--- src/rtl/irig_frame_decoder.sv ---
// IRIG-B receiver: synchronises the raw level code, classifies pulse widths, tracks frame
// alignment and publishes a BCD/SBS-derived timestamp, PPS and link-status flags.
module irig_frame_decoder #(
    parameter int CLK_HZ      = 10_000_000,
    parameter int SYNC_STAGES = 2,
    parameter int LOS_MS      = 30,
    parameter int SEC_SRC     = 0
) (
    input  logic        clk,
    input  logic        rst,
    input  logic        irigb,
    output logic        pps,
    output logic [8:0]  ts_day,
    output logic [6:0]  ts_year,
    output logic [16:0] ts_sec_day,
    output logic        ts_stb,
    output logic        ts_valid,
    output logic        locked,
    output logic        frame_err,
    output logic        los
);
    localparam int TICKS_MS  = CLK_HZ / 1000;
    localparam int WIDTH_MAX = 10 * TICKS_MS;
    localparam int WW        = $clog2(WIDTH_MAX + 1);
    localparam int LOS_LIMIT = LOS_MS * TICKS_MS;
    localparam int LW        = $clog2(LOS_LIMIT + 1);
    localparam logic [31:0] TH_ZERO = 32'(10 * TICKS_MS);
    localparam logic [31:0] TH_ONE  = 32'(35 * TICKS_MS);
    localparam logic [31:0] TH_MARK = 32'(65 * TICKS_MS);
    localparam logic [31:0] TH_MAX  = 32'(95 * TICKS_MS);

    // Frame bit positions of every field bit, packed LSB-first field by field
    localparam int NF = 55;
    localparam int FIELD_IDX [NF] = '{
        1, 2, 3, 4, 6, 7, 8,
        10, 11, 12, 13, 15, 16, 17,
        20, 21, 22, 23, 25, 26,
        30, 31, 32, 33, 35, 36, 37, 38, 40, 41,
        50, 51, 52, 53, 55, 56, 57, 58,
        80, 81, 82, 83, 84, 85, 86, 87, 88,
        90, 91, 92, 93, 94, 95, 96, 97};

    typedef enum logic [1:0] {SYM_BAD, SYM_ZERO, SYM_ONE, SYM_MARK} sym_t;
    typedef enum logic {HUNT, LOCKED} state_t;

    logic [SYNC_STAGES-1:0] sync_reg;
    logic                   prev_reg;
    logic                   irig_s, rise, fall;
    logic [WW-1:0]          width_reg;
    logic [LW-1:0]          los_cnt_reg;
    logic                   los_expire;
    logic [31:0]            w10;
    sym_t                   sym_c, sym_reg;
    logic                   sym_vld_reg;
    state_t                 state_reg, state_next;
    logic [6:0]             idx_reg, idx_next;
    logic                   mark_seen_reg, mark_seen_next;
    logic                   err_next, latch_next, data_wr, marker_pos;
    logic [NF-1:0]          field_reg;

    assign irig_s     = sync_reg[SYNC_STAGES-1];
    assign rise       = irig_s & ~prev_reg;
    assign fall       = ~irig_s & prev_reg;
    assign los_expire = !rise && (los_cnt_reg == LW'(LOS_LIMIT - 1));

    always_ff @(posedge clk or negedge rst) begin
        if (!rst) begin
            sync_reg    <= '0;
            prev_reg    <= 1'b0;
            width_reg   <= '0;
            los_cnt_reg <= '0;
        end else begin
            sync_reg <= {sync_reg[SYNC_STAGES-2:0], irigb};
            prev_reg <= irig_s;
            if (rise)
                width_reg <= WW'(1);
            else if (irig_s && width_reg != WW'(WIDTH_MAX))
                width_reg <= width_reg + WW'(1);
            if (rise)
                los_cnt_reg <= '0;
            else if (los_cnt_reg != LW'(LOS_LIMIT))
                los_cnt_reg <= los_cnt_reg + LW'(1);
        end
    end

    // Thresholds compared at 10x scale so half-millisecond boundaries stay integral
    assign w10 = 32'(width_reg) * 32'd10;
    always_comb begin
        sym_c = SYM_BAD;
        if (w10 >= TH_ZERO && w10 < TH_ONE)       sym_c = SYM_ZERO;
        else if (w10 >= TH_ONE && w10 < TH_MARK)  sym_c = SYM_ONE;
        else if (w10 >= TH_MARK && w10 <= TH_MAX) sym_c = SYM_MARK;
    end

    // Field decode from the captured data bits
    logic [3:0]  sec_u, min_u, hr_u, day_u, day_t, yr_u, yr_t;
    logic [2:0]  sec_t, min_t;
    logic [1:0]  hr_t, day_h;
    logic [16:0] sbs_v, sec_v, min_v, hr_v, hms_v, sec_sel;
    logic [8:0]  day_v;
    logic [6:0]  yr_v;
    logic        digits_ok;

    assign sec_u = field_reg[3:0];
    assign sec_t = field_reg[6:4];
    assign min_u = field_reg[10:7];
    assign min_t = field_reg[13:11];
    assign hr_u  = field_reg[17:14];
    assign hr_t  = field_reg[19:18];
    assign day_u = field_reg[23:20];
    assign day_t = field_reg[27:24];
    assign day_h = field_reg[29:28];
    assign yr_u  = field_reg[33:30];
    assign yr_t  = field_reg[37:34];
    assign sbs_v = {field_reg[54:47], field_reg[46:38]};

    assign digits_ok = (sec_u <= 4'd9) && (min_u <= 4'd9) && (hr_u <= 4'd9) && (day_u <= 4'd9)
                    && (day_t <= 4'd9) && (yr_u <= 4'd9) && (yr_t <= 4'd9);
    assign sec_v   = 17'(sec_u) + 17'd10 * 17'(sec_t);
    assign min_v   = 17'(min_u) + 17'd10 * 17'(min_t);
    assign hr_v    = 17'(hr_u) + 17'd10 * 17'(hr_t);
    assign hms_v   = 17'd3600 * hr_v + 17'd60 * min_v + sec_v;
    assign day_v   = 9'(day_u) + 9'd10 * 9'(day_t) + 9'd100 * 9'(day_h);
    assign yr_v    = 7'(yr_u) + 7'd10 * 7'(yr_t);
    assign sec_sel = (SEC_SRC == 1) ? sbs_v : hms_v;

    assign marker_pos = (idx_reg == 7'd0) || (idx_reg % 7'd10 == 7'd9);

    always_comb begin
        state_next     = state_reg;
        idx_next       = idx_reg;
        mark_seen_next = mark_seen_reg;
        err_next       = 1'b0;
        latch_next     = 1'b0;
        data_wr        = 1'b0;
        if (los_expire) begin
            state_next     = HUNT;
            mark_seen_next = 1'b0;
        end else if (sym_vld_reg) begin
            case (state_reg)
                HUNT: begin
                    if (sym_reg == SYM_MARK && mark_seen_reg) begin
                        state_next     = LOCKED;
                        idx_next       = 7'd1;
                        mark_seen_next = 1'b0;
                    end else begin
                        mark_seen_next = (sym_reg == SYM_MARK);
                    end
                end
                LOCKED: begin
                    if (marker_pos ? (sym_reg != SYM_MARK)
                                   : !(sym_reg == SYM_ZERO || sym_reg == SYM_ONE)) begin
                        err_next       = 1'b1;
                        state_next     = HUNT;
                        mark_seen_next = (sym_reg == SYM_MARK);
                    end else begin
                        data_wr  = !marker_pos;
                        idx_next = (idx_reg == 7'd99) ? 7'd0 : idx_reg + 7'd1;
                        if (idx_reg == 7'd99) begin
                            if (digits_ok) latch_next = 1'b1;
                            else           err_next   = 1'b1;
                        end
                    end
                end
                default: state_next = HUNT;
            endcase
        end
    end

    assign locked = (state_reg == LOCKED);

    always_ff @(posedge clk or negedge rst) begin
        if (!rst) begin
            sym_vld_reg   <= 1'b0;
            sym_reg       <= SYM_BAD;
            state_reg     <= HUNT;
            idx_reg       <= '0;
            mark_seen_reg <= 1'b0;
            field_reg     <= '0;
            pps           <= 1'b0;
            ts_day        <= '0;
            ts_year       <= '0;
            ts_sec_day    <= '0;
            ts_stb        <= 1'b0;
            ts_valid      <= 1'b0;
            frame_err     <= 1'b0;
            los           <= 1'b0;
        end else begin
            // A symbol ending in the LOS expiry cycle is dropped
            sym_vld_reg   <= fall && !los_expire;
            sym_reg       <= sym_c;
            state_reg     <= state_next;
            idx_reg       <= idx_next;
            mark_seen_reg <= mark_seen_next;
            for (int i = 0; i < NF; i++) begin
                if (data_wr && idx_reg == 7'(FIELD_IDX[i]))
                    field_reg[i] <= (sym_reg == SYM_ONE);
            end
            pps       <= rise && (state_reg == LOCKED) && (idx_reg == 7'd0);
            ts_stb    <= latch_next;
            frame_err <= err_next;
            if (latch_next) begin
                ts_day     <= day_v;
                ts_year    <= yr_v;
                ts_sec_day <= sec_sel;
            end
            if (los_expire)      ts_valid <= 1'b0;
            else if (latch_next) ts_valid <= 1'b1;
            if (los_expire)      los <= 1'b1;
            else if (rise)       los <= 1'b0;
        end
    end
endmodule

--- config.mk ---
export PLATFORM = ihp-sg13g2
export DESIGN_NAME = irig_frame_decoder
export DESIGN_NICKNAME = d
export VERILOG_FILES = /design/src/rtl/irig_frame_decoder.sv
export SDC_FILE = /design/constraint.sdc
export NUM_CORES = 1
export LEC_CHECK = 0
export ABC_AREA = 1
export BUFFER_PORTS_ARGS = -buffer_cell sg13g2_buf_2
export CAP_MARGIN = 20
export CORE_UTILIZATION = 39
export CTS_BUF_LIST = sg13g2_buf_4 sg13g2_buf_8 sg13g2_buf_16
export CTS_CLUSTER_DIAMETER = 50
export DETAILED_ROUTE_END_ITERATION = 6
export REMOVE_ABC_BUFFERS = 1
export SYNTH_ARGS = -nofsm -noshare
export SYNTH_HDL_FRONTEND = slang
export SYNTH_SLANG_ARGS = --single-unit
--- constraint.sdc ---
create_clock -name clk -period 4.8 [get_ports clk]
set_input_delay 0.72 -clock clk [delete_from_list [all_inputs] [get_ports clk]]
set_output_delay 0.72 -clock clk [all_outputs]
set_load 0.01 [all_outputs]
==> results by group, run 1 <==
Outcome
  • Status: complete, but fails checks
  • Failing checks: max-fanout violations

Worst setup path
  • Worst-path maximum fanout: 6
  • Crit path arrival time: 3.21 ns
  • Worst setup path class: reg -> reg
  • Critical Path Source: field_reg[11]$_DFFE_PN0P_
  • Critical Path End Type: register
  • Worst reg2reg path startpoint: field_reg[11]$_DFFE_PN0P_
  • CP required: between 5 and 6 ns
  • Worst setup SP type: register

Clock network
  • CTS buffer count: 49
  • Htree depth: 5
  • Clk Latency, worst-skew pair: roughly 0.37 ns
  • Worst-path clk slew: ~0.020 ns
  • CTS tree: built
  • TritonCTS Sinks: roughly 130
  • Setup Fix Bufs, Post-CTS: 0
  • Post-CTS Resized: 0
  • Clock root cell: buf_8
  • Clk buf depth: 3
  • CTS Hold Bufs: 0

Timing
  • Max-fanout violation count: 1
  • Min Tclk post-route: roughly 3.0 ns
  • Clock skew: between 0.006 and 0.007 ns
  • Min Hold Slack: ~0.19 ns
  • Slew @ Worst Pin: between 0.6 and 0.7 ns
  • RSZ-0062 raised after global routing: no
  • Fin crit share: just over 60%
  • TNS Setup: 0 ns
  • Hold Vio Cnt, Final: 0
  • Final setup viols: 0
  • Max Freq: 0.337 GHz
  • Slew Viols, Final: 0
  • Slew HR: 72.8%

Yosys
  • Post-synth top area share: around 38%
  • Seq/Total Area, Yosys: between 30% and 40%
  • Cell taking the most area after synthesis: dfrbpq_1
  • Most instantiated cells after synthesis: nand2_1, inv_1, nor2_1, dfrbpq_1, o21ai_1
  • Mapped cell area: 16500 um2
  • Largest cells by area after synthesis: dfrbpq_1, nand2_1, xnor2_1, o21ai_1, nor2_1
  • Yosys reg bits: around 130
  • Top FF cell, synth: dfrbpq_1
  • Synthesis Warnings: 1
  • Syn Inst Count: ~1300
  • Cell with the most instances after synthesis: nand2_1
  • Avg Cell Area, Syn: approximately 13 um2
  • Distinct cells, synth: 33

Route
  • DRT Pass-1 Iters: 5
  • # DRC: 0
  • Initial detailed-routing violation count: between 300 and 400
  • WL final: ~28000 um
  • Routed WL per cell: between 15 and 20 um
  • Vias: roughly 8100
  • Final ANT Viol Nets: 0
  • Via-per-instance ratio: roughly 5.8

GRT
  • First-pass GRT wire length: roughly 46000 um
  • Total global routing overflow: 0
  • Initial antenna violation count: 0
  • Vias in the first global route: about 8000
  • Total GRT Usage: 6.40%
  • Largest net degree at the start of global routing: 17

Place
  • Routability cong.: 0.450
  • DPL Wire Length: ~22000 um
  • I/O Buffers: slightly above 40
  • Post-Place Cell Area: about 17000 um2

Finish
  • Core Util, Final: roughly 44%
  • Diode count: 0
  • Design Area, Final: 18300 um2
  • Storage cell area: a little over 6000 um2
  • Fill count: between 2000 and 3000
  • Number of flip-flops in the largest register: 38
  • Fin nets: 1407
  • Synthesis-to-layout area growth: 10.7%
  • Multi-input logic area: between 9000 and 10000 um2
  • Layout cell share with drive strength beyond 1: between 8 and 9%

Power
  • Power per cell area: 158 nW/um2
  • Switching share of power: 15.0%
  • Static leakage: between 1500 and 2000 nW
  • Combinational Power Share: 1.9%
  • Reg power frac: about half
  • Net switching power: between 400 and 500 uW
  • Max VDD drop: 3160 uV
  • Internal cell power: roughly 2.5 mW
  • Clock share of power: a little under half

Hold path
  • Worst hold start: sync_reg[0]$_DFF_PN0_
  • Class of the worst hold path: reg -> reg

Die
  • Die Width: around 240 um
  • Tap cell count: 0
  • Core area: approximately 42000 um2
  • Die area: 58000 um2
  • Die span in y: around 240 um
  • I/O pin cnt: 42
  • Row count: 54
  • Starting Density: 39.4%

Run
  • Max_cap viols: 0
[cells by family (layout without fill, tap and decap cells)]
group	count (synthesis)	in the layout	share of synthesized area, %
compound gates	183	183	10.4
flops	127	127	37.7
simple gates	684	684	33.6
xor+xnor	118	118	10.4
mux	3	3	0.330
buf+inv	205	288	7.64
[power by group through the flow]
stage / Combinational (mW) / Clock, mW / Sequential (mW)
finish: 0.0552 / 1.37 / 1.46
global placement: 0.0554 / 0 / 1.47
floorplan: 0.0302 / 0 / 1.47
detailed placement: 0.0557 / 0 / 1.47
global route: 0.0648 / 1.45 / 1.46
CTS: 0.0561 / 1.39 / 1.46
[metal layers]
layer	share of wire (%)	routed length [um]	vias to the layer above	GRT usage, %
Metal1	-	-	4477	-
Metal2	56	15500	3492	16.0
Metal3	42	11800	98	10.2
Metal4	1.7	459	2	0
Metal5	0.018	5	-	0
[placed cells by master (no fill, tap or decap), types with 2 or more instances in the layout]
cell type / synthesis / layout
a21o_1: 9 / 9
a21oi_1: 57 / 57
a21oi_2: 2 / 2
a22oi_1: 2 / 2
and2_1: 6 / 6
and4_1: 2 / 2
buf_1: 44 / 40
buf_16: 1 / 16
buf_2: 2 / 41
buf_8: 0 / 33
dfrbpq_1: 127 / 127
inv_1: 154 / 155
inv_2: 2 / 2
mux2_1: 3 / 3
nand2_1: 293 / 293
nand2_2: 24 / 24
nand2b_1: 20 / 20
nand3_1: 91 / 91
nand3b_1: 4 / 4
nand4_1: 11 / 11
nor2_1: 136 / 136
nor2_2: 5 / 5
nor2b_1: 29 / 29
nor3_1: 53 / 53
nor4_1: 7 / 7
o21ai_1: 112 / 112
xnor2_1: 74 / 74
xor2_1: 44 / 44
[final timing paths]
check / cells past startpoint / to / slack [ns]
setup reg to reg: 26 / ts_sec_day[15]$_DFFE_PN0P_ / 1.84
setup / recovery: 26 / ts_sec_day[15]$_DFFE_PN0P_ / 1.84
hold / removal: 0 / sync_reg[1]$_DFF_PN0_ / 0.19
hold reg to reg: 0 / sync_reg[1]$_DFF_PN0_ / 0.19
max in group asynchronous: 4 / los_cnt_reg[10]$_DFFE_PN0P_ / 3.41
min in group asynchronous: 1 / field_reg[33]$_DFFE_PN0P_ / 0.61
[layout make-up]
cell class              instances  share of cell area (%)
multi-input cells             988                    49.4
flip-flops and latches        127                    34.0
clock buffers                  49                    8.23
inverters                     157                    4.72
repair buffers                 81                    3.62
clock inverters                 1                  0.0298
[through the flow]
stage	std cells	setup slack, ns	power [mW]
2_1_floorplan	1272	2.30	1.50
3_3_place_gp	1353	1.94	1.52
3_5_place_dp	1353	1.84	1.52
4_1_cts	1403	1.84	2.91
5_1_grt	1403	1.48	2.97
6_report	1403	1.84	2.89
[critical path, cell delays in order, from the launching register on]
cell and delay (ns):
dfrbpq_1 0.26, nand2_2 0.10, o21ai_1 0.20, a21oi_2 0.15, nor2_2 0.11, xnor2_1 0.23
nand3_1 0.15, nand3_1 0.12, nand2_2 0.09, nand2_2 0.04, nand3_1 0.15, nand2_2 0.07
nand3_1 0.09, nand2_2 0.05, nand2_2 0.06, nand2_2 0.03, nand3_1 0.17, nand2_2 0.08
xnor2_1 0.15, nand3_1 0.14, nand2_2 0.06, nand3_1 0.08, nand2_2 0.08, nand2_1 0.06
nand2_1 0.04, nand3_1 0.07, nand2_1 0.04
(Power assumes the default switching activity.)
==> run 2: changes to the inputs <==
clock period = 2.92 ns   (was 4.8 ns; I/O delays follow)
==> results by group, run 2 (synthesis gave the netlist of run 1 again) <==
Die
  • Row count: 54 (unchanged)
  • Die area: 58000 um2 (unchanged)
  • Tap cell count: 0 (unchanged)
  • Die span in y: 241 um (unchanged)
  • Starting Density: 39.4% (unchanged)
  • I/O pin cnt: 42 (unchanged)
  • Die Width: 241 um (unchanged)
  • Core area: 41900 um2 (unchanged)

Clock network
  • Worst-path clk slew: 0.02 ns (about the same)
  • CTS tree: built
  • Clk Latency, worst-skew pair: 0.37 ns (about the same)
  • Clock root cell: buf_8
  • CTS buffer count: 49 (unchanged)
  • Clk buf depth: 3 (unchanged)
  • Htree depth: 5 (unchanged)
  • TritonCTS Sinks: 127 (unchanged)

Route
  • # DRC: 0 (unchanged)
  • Vias: 8334 (+3.3%)
  • Initial detailed-routing violation count: 350 (-2.0%)
  • Routed WL per cell: 19.8 um (+0.15%)
  • WL final: 28700 um (+3.4%)
  • Via-per-instance ratio: 5.75 (about the same)
  • DRT Pass-1 Iters: 4 (-1)
  • Final ANT Viol Nets: 0 (unchanged)

Finish
  • Most frequent cells in the layout: nand2_1, inv_1, nor2_1, dfrbpq_1, o21ai_1
  • Design Area, Final: 18800 um2 (+2.7%)
  • Layout cell share with drive strength beyond 1: 11.5% (+2.5 points)
  • Fin nets: 1453 (+3.3%)
  • Most common cell after layout, fill and taps aside: nand2_1
  • Synthesis-to-layout area growth: 13.7%
  • Number of flip-flops in the largest register: 38 (unchanged)
  • Diode count: 0 (unchanged)

Power
  • Final Total Pwr: 4.76 mW (+65%)
  • Power per cell area: 253 nW/um2 (+60%)
  • Static leakage: 1530 nW (-1.5%)
  • Max VDD drop: 4190 uV (+32%)

Timing
  • RSZ-0062 raised after global routing: yes
  • Min Tclk post-route: 2.75 ns (-0.218 ns)
  • Slew Viols, Final: 0 (unchanged)
  • Clock skew: 0.00918 ns (+0.00317 ns)
  • Hold Vio Cnt, Final: 0 (unchanged)
  • Final WS setup: 0.173 ns (-1.66 ns)
  • Final setup viols: 0 (unchanged)
  • Slew @ Worst Pin: 0.724 ns (+0.0414 ns)
  • Max-fanout violation count: 1 (unchanged)
  • Max Freq: 0.364 GHz (+7.9%)
  • Min Hold Slack: 0.163 ns (-0.0282 ns)
  • Fin crit share: 94.1% (+32 points)
  • Slew HR: 71.1% (-1.6 points)

Worst setup path
  • Worst-path maximum fanout: 6 (unchanged)
  • Worst path max stage delay: 0.22 ns (-0.04 ns)
  • Worst reg2reg path startpoint: field_reg[11]$_DFFE_PN0P_
  • Crit-path most repeated cell: nand2_2
  • Reg2Reg Setup Slack: 0.17 ns (-1.66 ns)
  • Critical Path End Type: register
  • R2R depth: 28 (+7.7%)
  • Worst setup path class: reg -> reg
  • Crit path arrival time: 3.00 ns (-0.21 ns)
  • Slowest CP cell: dfrbpq_2
  • CP required: 3.17 ns (-1.88 ns)
  • Critical Path Source: field_reg[11]$_DFFE_PN0P_
  • R2R Path End: ts_sec_day[15]$_DFFE_PN0P_
  • Worst setup SP type: register
  • CP endpoint: ts_sec_day[15]$_DFFE_PN0P_

GRT
  • Metal3 usage in global routing: 10.5% (+0.34 points)
  • Total GRT Usage: 6.54% (+0.14 points)
  • Initial antenna violation count: 0 (unchanged)
  • Gr busiest metal: Metal2
  • Vias in the first global route: 8204 (+3.1%)
  • GR Util Metal2: 16.2% (+0.20 points)
  • Metal4 GRT Util: 0% (unchanged)
  • Largest net degree at the start of global routing: 17 (unchanged)
  • Total global routing overflow: 0 (unchanged)
  • First-pass GRT wire length: 46800 um (+2.5%)

Place
  • Routability cong.: 0.452 (+0.44%)
  • DPL Wire Length: 22000 um (+0.62%)
  • Post-Place Cell Area: 16800 um2 (+0.38%)
  • Setup WS pre-CTS: 0.0327 ns (-1.81 ns)
  • I/O Buffers: 41 (unchanged)

Run
  • Max_cap viols: 0 (unchanged)

Hold path
  • Class of the worst hold path: in -> reg
  • Hold Path Depth: 1 (+1)

Outcome
  • Status: complete, but fails checks
  • Failing checks: max-fanout violations
==> run 2: changes by cell type in the layout (fill, tap and decap cells not counted), sizes merged <==
cell / delta
buf: +46
==> run 2: how the worst min path moves through the flow <==
| stage | start | end | slack (ns) |
|---|---|---|---|
| after floorplan | sync_reg[0]$_DFF_PN0_ | sync_reg[1]$_DFF_PN0_ | 0.18 |
| after global placement | sync_reg[0]$_DFF_PN0_ | sync_reg[1]$_DFF_PN0_ | 0.19 |
| after detailed placement | sync_reg[0]$_DFF_PN0_ | sync_reg[1]$_DFF_PN0_ | 0.19 |
| after CTS | irigb | sync_reg[0]$_DFF_PN0_ | 0.14 |
| after global routing | irigb | sync_reg[0]$_DFF_PN0_ | 0.13 |
| final | irigb | sync_reg[0]$_DFF_PN0_ | 0.16 |
==> run 2: critical path: cells and delay by family, from the launching register on <==
kind / cells / cell delay, ns
compound gates: 2 / 0.29
flops: 1 / 0.22
simple gates: 23 / 1.73
buf+inv: 2 / 0.19
xor+xnor: 1 / 0.19
==> run 2: layer usage <==
layer   wire (um)  vias to the layer above
Metal5          0                        -
Metal4        453                        0
Metal3      12200                       87
Metal2      16000                     3680
Metal1          -                     4567
==> run 2: power by group <==
group	internal, mW	total [mW]	switching [mW]
Combinational	0.0275	0.0921	0.0644
Clock	1.62	2.27	0.647
Sequential	2.38	2.40	0.0116
Total	4.03	4.76	0.723
==> run 2: cell type report <==
| type | count | area, um2 |
|---|---|---|
| Multi-Input combinational cell | 988 | 9150 |
| Sequential cell | 127 | 6230 |
| Fill cell | 2605 | 23200 |
| Timing Repair Buffer | 127 | 1020 |
| Inverter | 157 | 865 |
| Clock inverter | 1 | 5.44 |
| Clock buffer | 49 | 1500 |
==> run 2: timing repair <==
| item | CTS | global route |
|---|---|---|
| setup buffers | 0 | 40 |
| endpoints found under the setup margin | 0 | 6 |
| resized for setup | 0 | 37 |
| hold endpoints to repair | 0 | 0 |
| hold buffers | 0 | 0 |
==> run 2: metrics by stage <==
step / util, % / TNS, ns / std cells
floorplan: - / 0 / 1272
global placement: 40.2 / 0 / 1359
detailed placement: 40.2 / 0 / 1359
CTS: 43.8 / 0 / 1409
global route: 44.8 / -0.431 / 1449
finish: 44.8 / 0 / 1449
==> run 3: changes to the inputs <==
BUFFER_PORTS_ARGS = not set   (was -buffer_cell sg13g2_buf_2)
DONT_BUFFER_PORTS = 1   (was not set)
==> results by group, run 3 (synthesis gave the netlist of run 1 again) <==
Outcome
  • Status: complete, but fails checks
  • Failing checks: max-fanout violations

Timing
  • Min Tclk post-route: 2.76 ns (+0.00910 ns)
  • Slew Viols, Final: 0 (unchanged)
  • Fin crit share: 94.4% (+0.31 points)
  • Max Freq: 0.363 GHz (-0.33%)
  • Clock skew: 0.00654 ns (-0.00264 ns)
  • Max-fanout violation count: 1 (unchanged)
  • Hold Vio Cnt, Final: 0 (unchanged)
  • Min Hold Slack: 0.100 ns (-0.0628 ns)
  • Final WS setup: 0.164 ns (-0.00910 ns)
  • Slew @ Worst Pin: 0.460 ns (-0.264 ns)
  • Final setup viols: 0 (unchanged)
  • TNS Setup: 0 ns (unchanged)
  • Slew HR: 81.7% (+11 points)

Finish
  • Number of flip-flops in the largest register: 38 (unchanged)
  • Diode count: 0 (unchanged)
  • Layout cell share with drive strength beyond 1: 9.15% (-2.4 points)
  • Most frequent cells in the layout: nand2_1, inv_1, nor2_1, dfrbpq_1, o21ai_1
  • Storage cell area: 6230 um2 (unchanged)
  • Multi-input logic area: 9140 um2 (about the same)
  • Fill count: 2597 (-0.31%)
  • Synthesis-to-layout area growth: 10.6%
  • Most common cell after layout, fill and taps aside: nand2_1
  • Fin nets: 1392 (-4.2%)

Route
  • Routed WL per cell: 20.0 um (+0.86%)
  • WL final: 27700 um (-3.4%)
  • Final ANT Viol Nets: 0 (unchanged)
  • DRT Pass-1 Iters: 4 (unchanged)
  • # DRC: 0 (unchanged)
  • Vias: 8109 (-2.7%)
  • Initial detailed-routing violation count: 355 (+1.4%)
  • Via-per-instance ratio: 5.84 (+1.6%)

Run
  • Max_cap viols: 0 (unchanged)

Die
  • I/O pin cnt: 42 (unchanged)
  • Row count: 54 (unchanged)
  • Die area: 58000 um2 (unchanged)
  • Die span in y: 241 um (unchanged)
  • Core area: 41900 um2 (unchanged)
  • Tap cell count: 0 (unchanged)
  • Die Width: 241 um (unchanged)
  • Starting Density: 39.4% (unchanged)

Power
  • Static leakage: 1560 nW (+2.0%)
  • Max VDD drop: 7390 uV (+77%)
  • Combinational Power Share: 1.3% (-0.6 points)
  • Clock share of power: 48.0% (+0.3 points)
  • Switching share of power: 14.8% (-0.41 points)
  • Final Total Pwr: 4.73 mW (-0.60%)
  • Net switching power: 699 uW (-3.3%)
  • Power per cell area: 259 nW/um2 (+2.3%)
  • Internal cell power: 4.03 mW (-0.11%)
  • Reg power frac: 50.7% (+0.4 points)

Worst setup path
  • Worst path max stage delay: 0.23 ns (about the same)
  • R2R depth: 28 (unchanged)
  • Worst setup path class: reg -> reg
  • Worst setup SP type: register
  • Worst-path maximum fanout: 6 (unchanged)
  • Slowest CP cell: dfrbpq_2
  • Crit path arrival time: 3.01 ns (about the same)
  • CP required: 3.17 ns (about the same)
  • Crit-path most repeated cell: nand3_1
  • Critical Path End Type: register

Place
  • I/O Buffers: 0 (-100%)
  • DPL Wire Length: 20300 um (-7.5%)
  • Setup WS pre-CTS: 0.0316 ns (-0.00115 ns)
  • Routability cong.: 0.453 (+0.27%)

Hold path
  • Hold Path Depth: 0 (-1)
  • Class of the worst hold path: in -> reg

Clock network
  • Clk Latency, worst-skew pair: 0.37 ns (about the same)
  • Worst-path clk slew: 0.02 ns (about the same)
  • CTS buffer count: 49 (unchanged)
  • Htree depth: 5 (unchanged)
  • TritonCTS Sinks: 127 (unchanged)
  • Clk buf depth: 3 (unchanged)
  • CTS tree: built
  • Clock root cell: buf_8

GRT
  • Largest net degree at the start of global routing: 128 (+111)
  • Total GRT Usage: 6.35% (-0.19 points)
  • Total global routing overflow: 0 (unchanged)
  • Initial antenna violation count: 0 (unchanged)
  • First-pass GRT wire length: 45200 um (-3.5%)
  • Vias in the first global route: 7888 (-3.9%)
[run 3: path summary, 6_finish.rpt]
path / start / to / slack (ns)
setup / recovery: field_reg[11]$_DFFE_PN0P_ / ts_sec_day[15]$_DFFE_PN0P_ / 0.16
hold / removal: irigb / sync_reg[0]$_DFF_PN0_ / 0.10
setup reg to reg: field_reg[11]$_DFFE_PN0P_ / ts_sec_day[15]$_DFFE_PN0P_ / 0.16
hold reg to reg: sync_reg[0]$_DFF_PN0_ / sync_reg[1]$_DFF_PN0_ / 0.19
max in group asynchronous: rst / ts_sec_day[11]$_DFFE_PN0P_ / 2.65
min in group asynchronous: rst / width_reg[13]$_DFFE_PN0P_ / 0.19
[run 3: critical path: cells and delay by family, from the launching register on]
family	cells	cell delay, ns
XOR/XNOR	1	0.10
buffers and inverters	6	0.46
AND/OR/NAND/NOR	18	1.45
AO/OA/AOI/OAI	3	0.39
flip-flops	1	0.23
[run 3: routing by layer]
layer	vias to the layer above	GRT usage (%)	routed length, um
Metal4	3	0.0980	727
Metal5	-	0	23
Metal3	123	10.1	11500
Metal1	4445	-	-
Metal2	3538	15.8	15500
[run 3: what timing repair did]
item	in CTS	in global routing
hold buffers	0	0
resized for setup	0	42
setup endpoints to repair	0	6
setup buffers	0	38
[run 3: cell type report]
| type | instances | share of cell area, % |
|---|---|---|
| multi-input cells | 988 | 50.1 |
| flip-flops and latches | 127 | 34.1 |
| clock buffers | 49 | 8.24 |
| inverters | 157 | 4.80 |
| repair buffers | 66 | 2.70 |
| clock inverters | 1 | 0.0298 |
[run 3: stage by stage]
step | cells | area (um2) | util [%]
global placement | 1300 | 16300 | 38.9
global route | 1388 | 18300 | 43.5
finish | 1388 | 18300 | 43.5
detailed placement | 1300 | 16300 | 38.9
floorplan | 1272 | 16100 | -
CTS | 1350 | 17800 | 42.5
[run 3: power by group through the flow]
stage | combinational, mW | sequential (mW) | clock, mW
CTS | 0.0622 | 2.40 | 2.30
global route | 0.0734 | 2.40 | 2.39
global placement | 0.0613 | 2.41 | 0
finish | 0.0631 | 2.40 | 2.27
detailed placement | 0.0622 | 2.41 | 0
floorplan | 0.0496 | 2.41 | 0
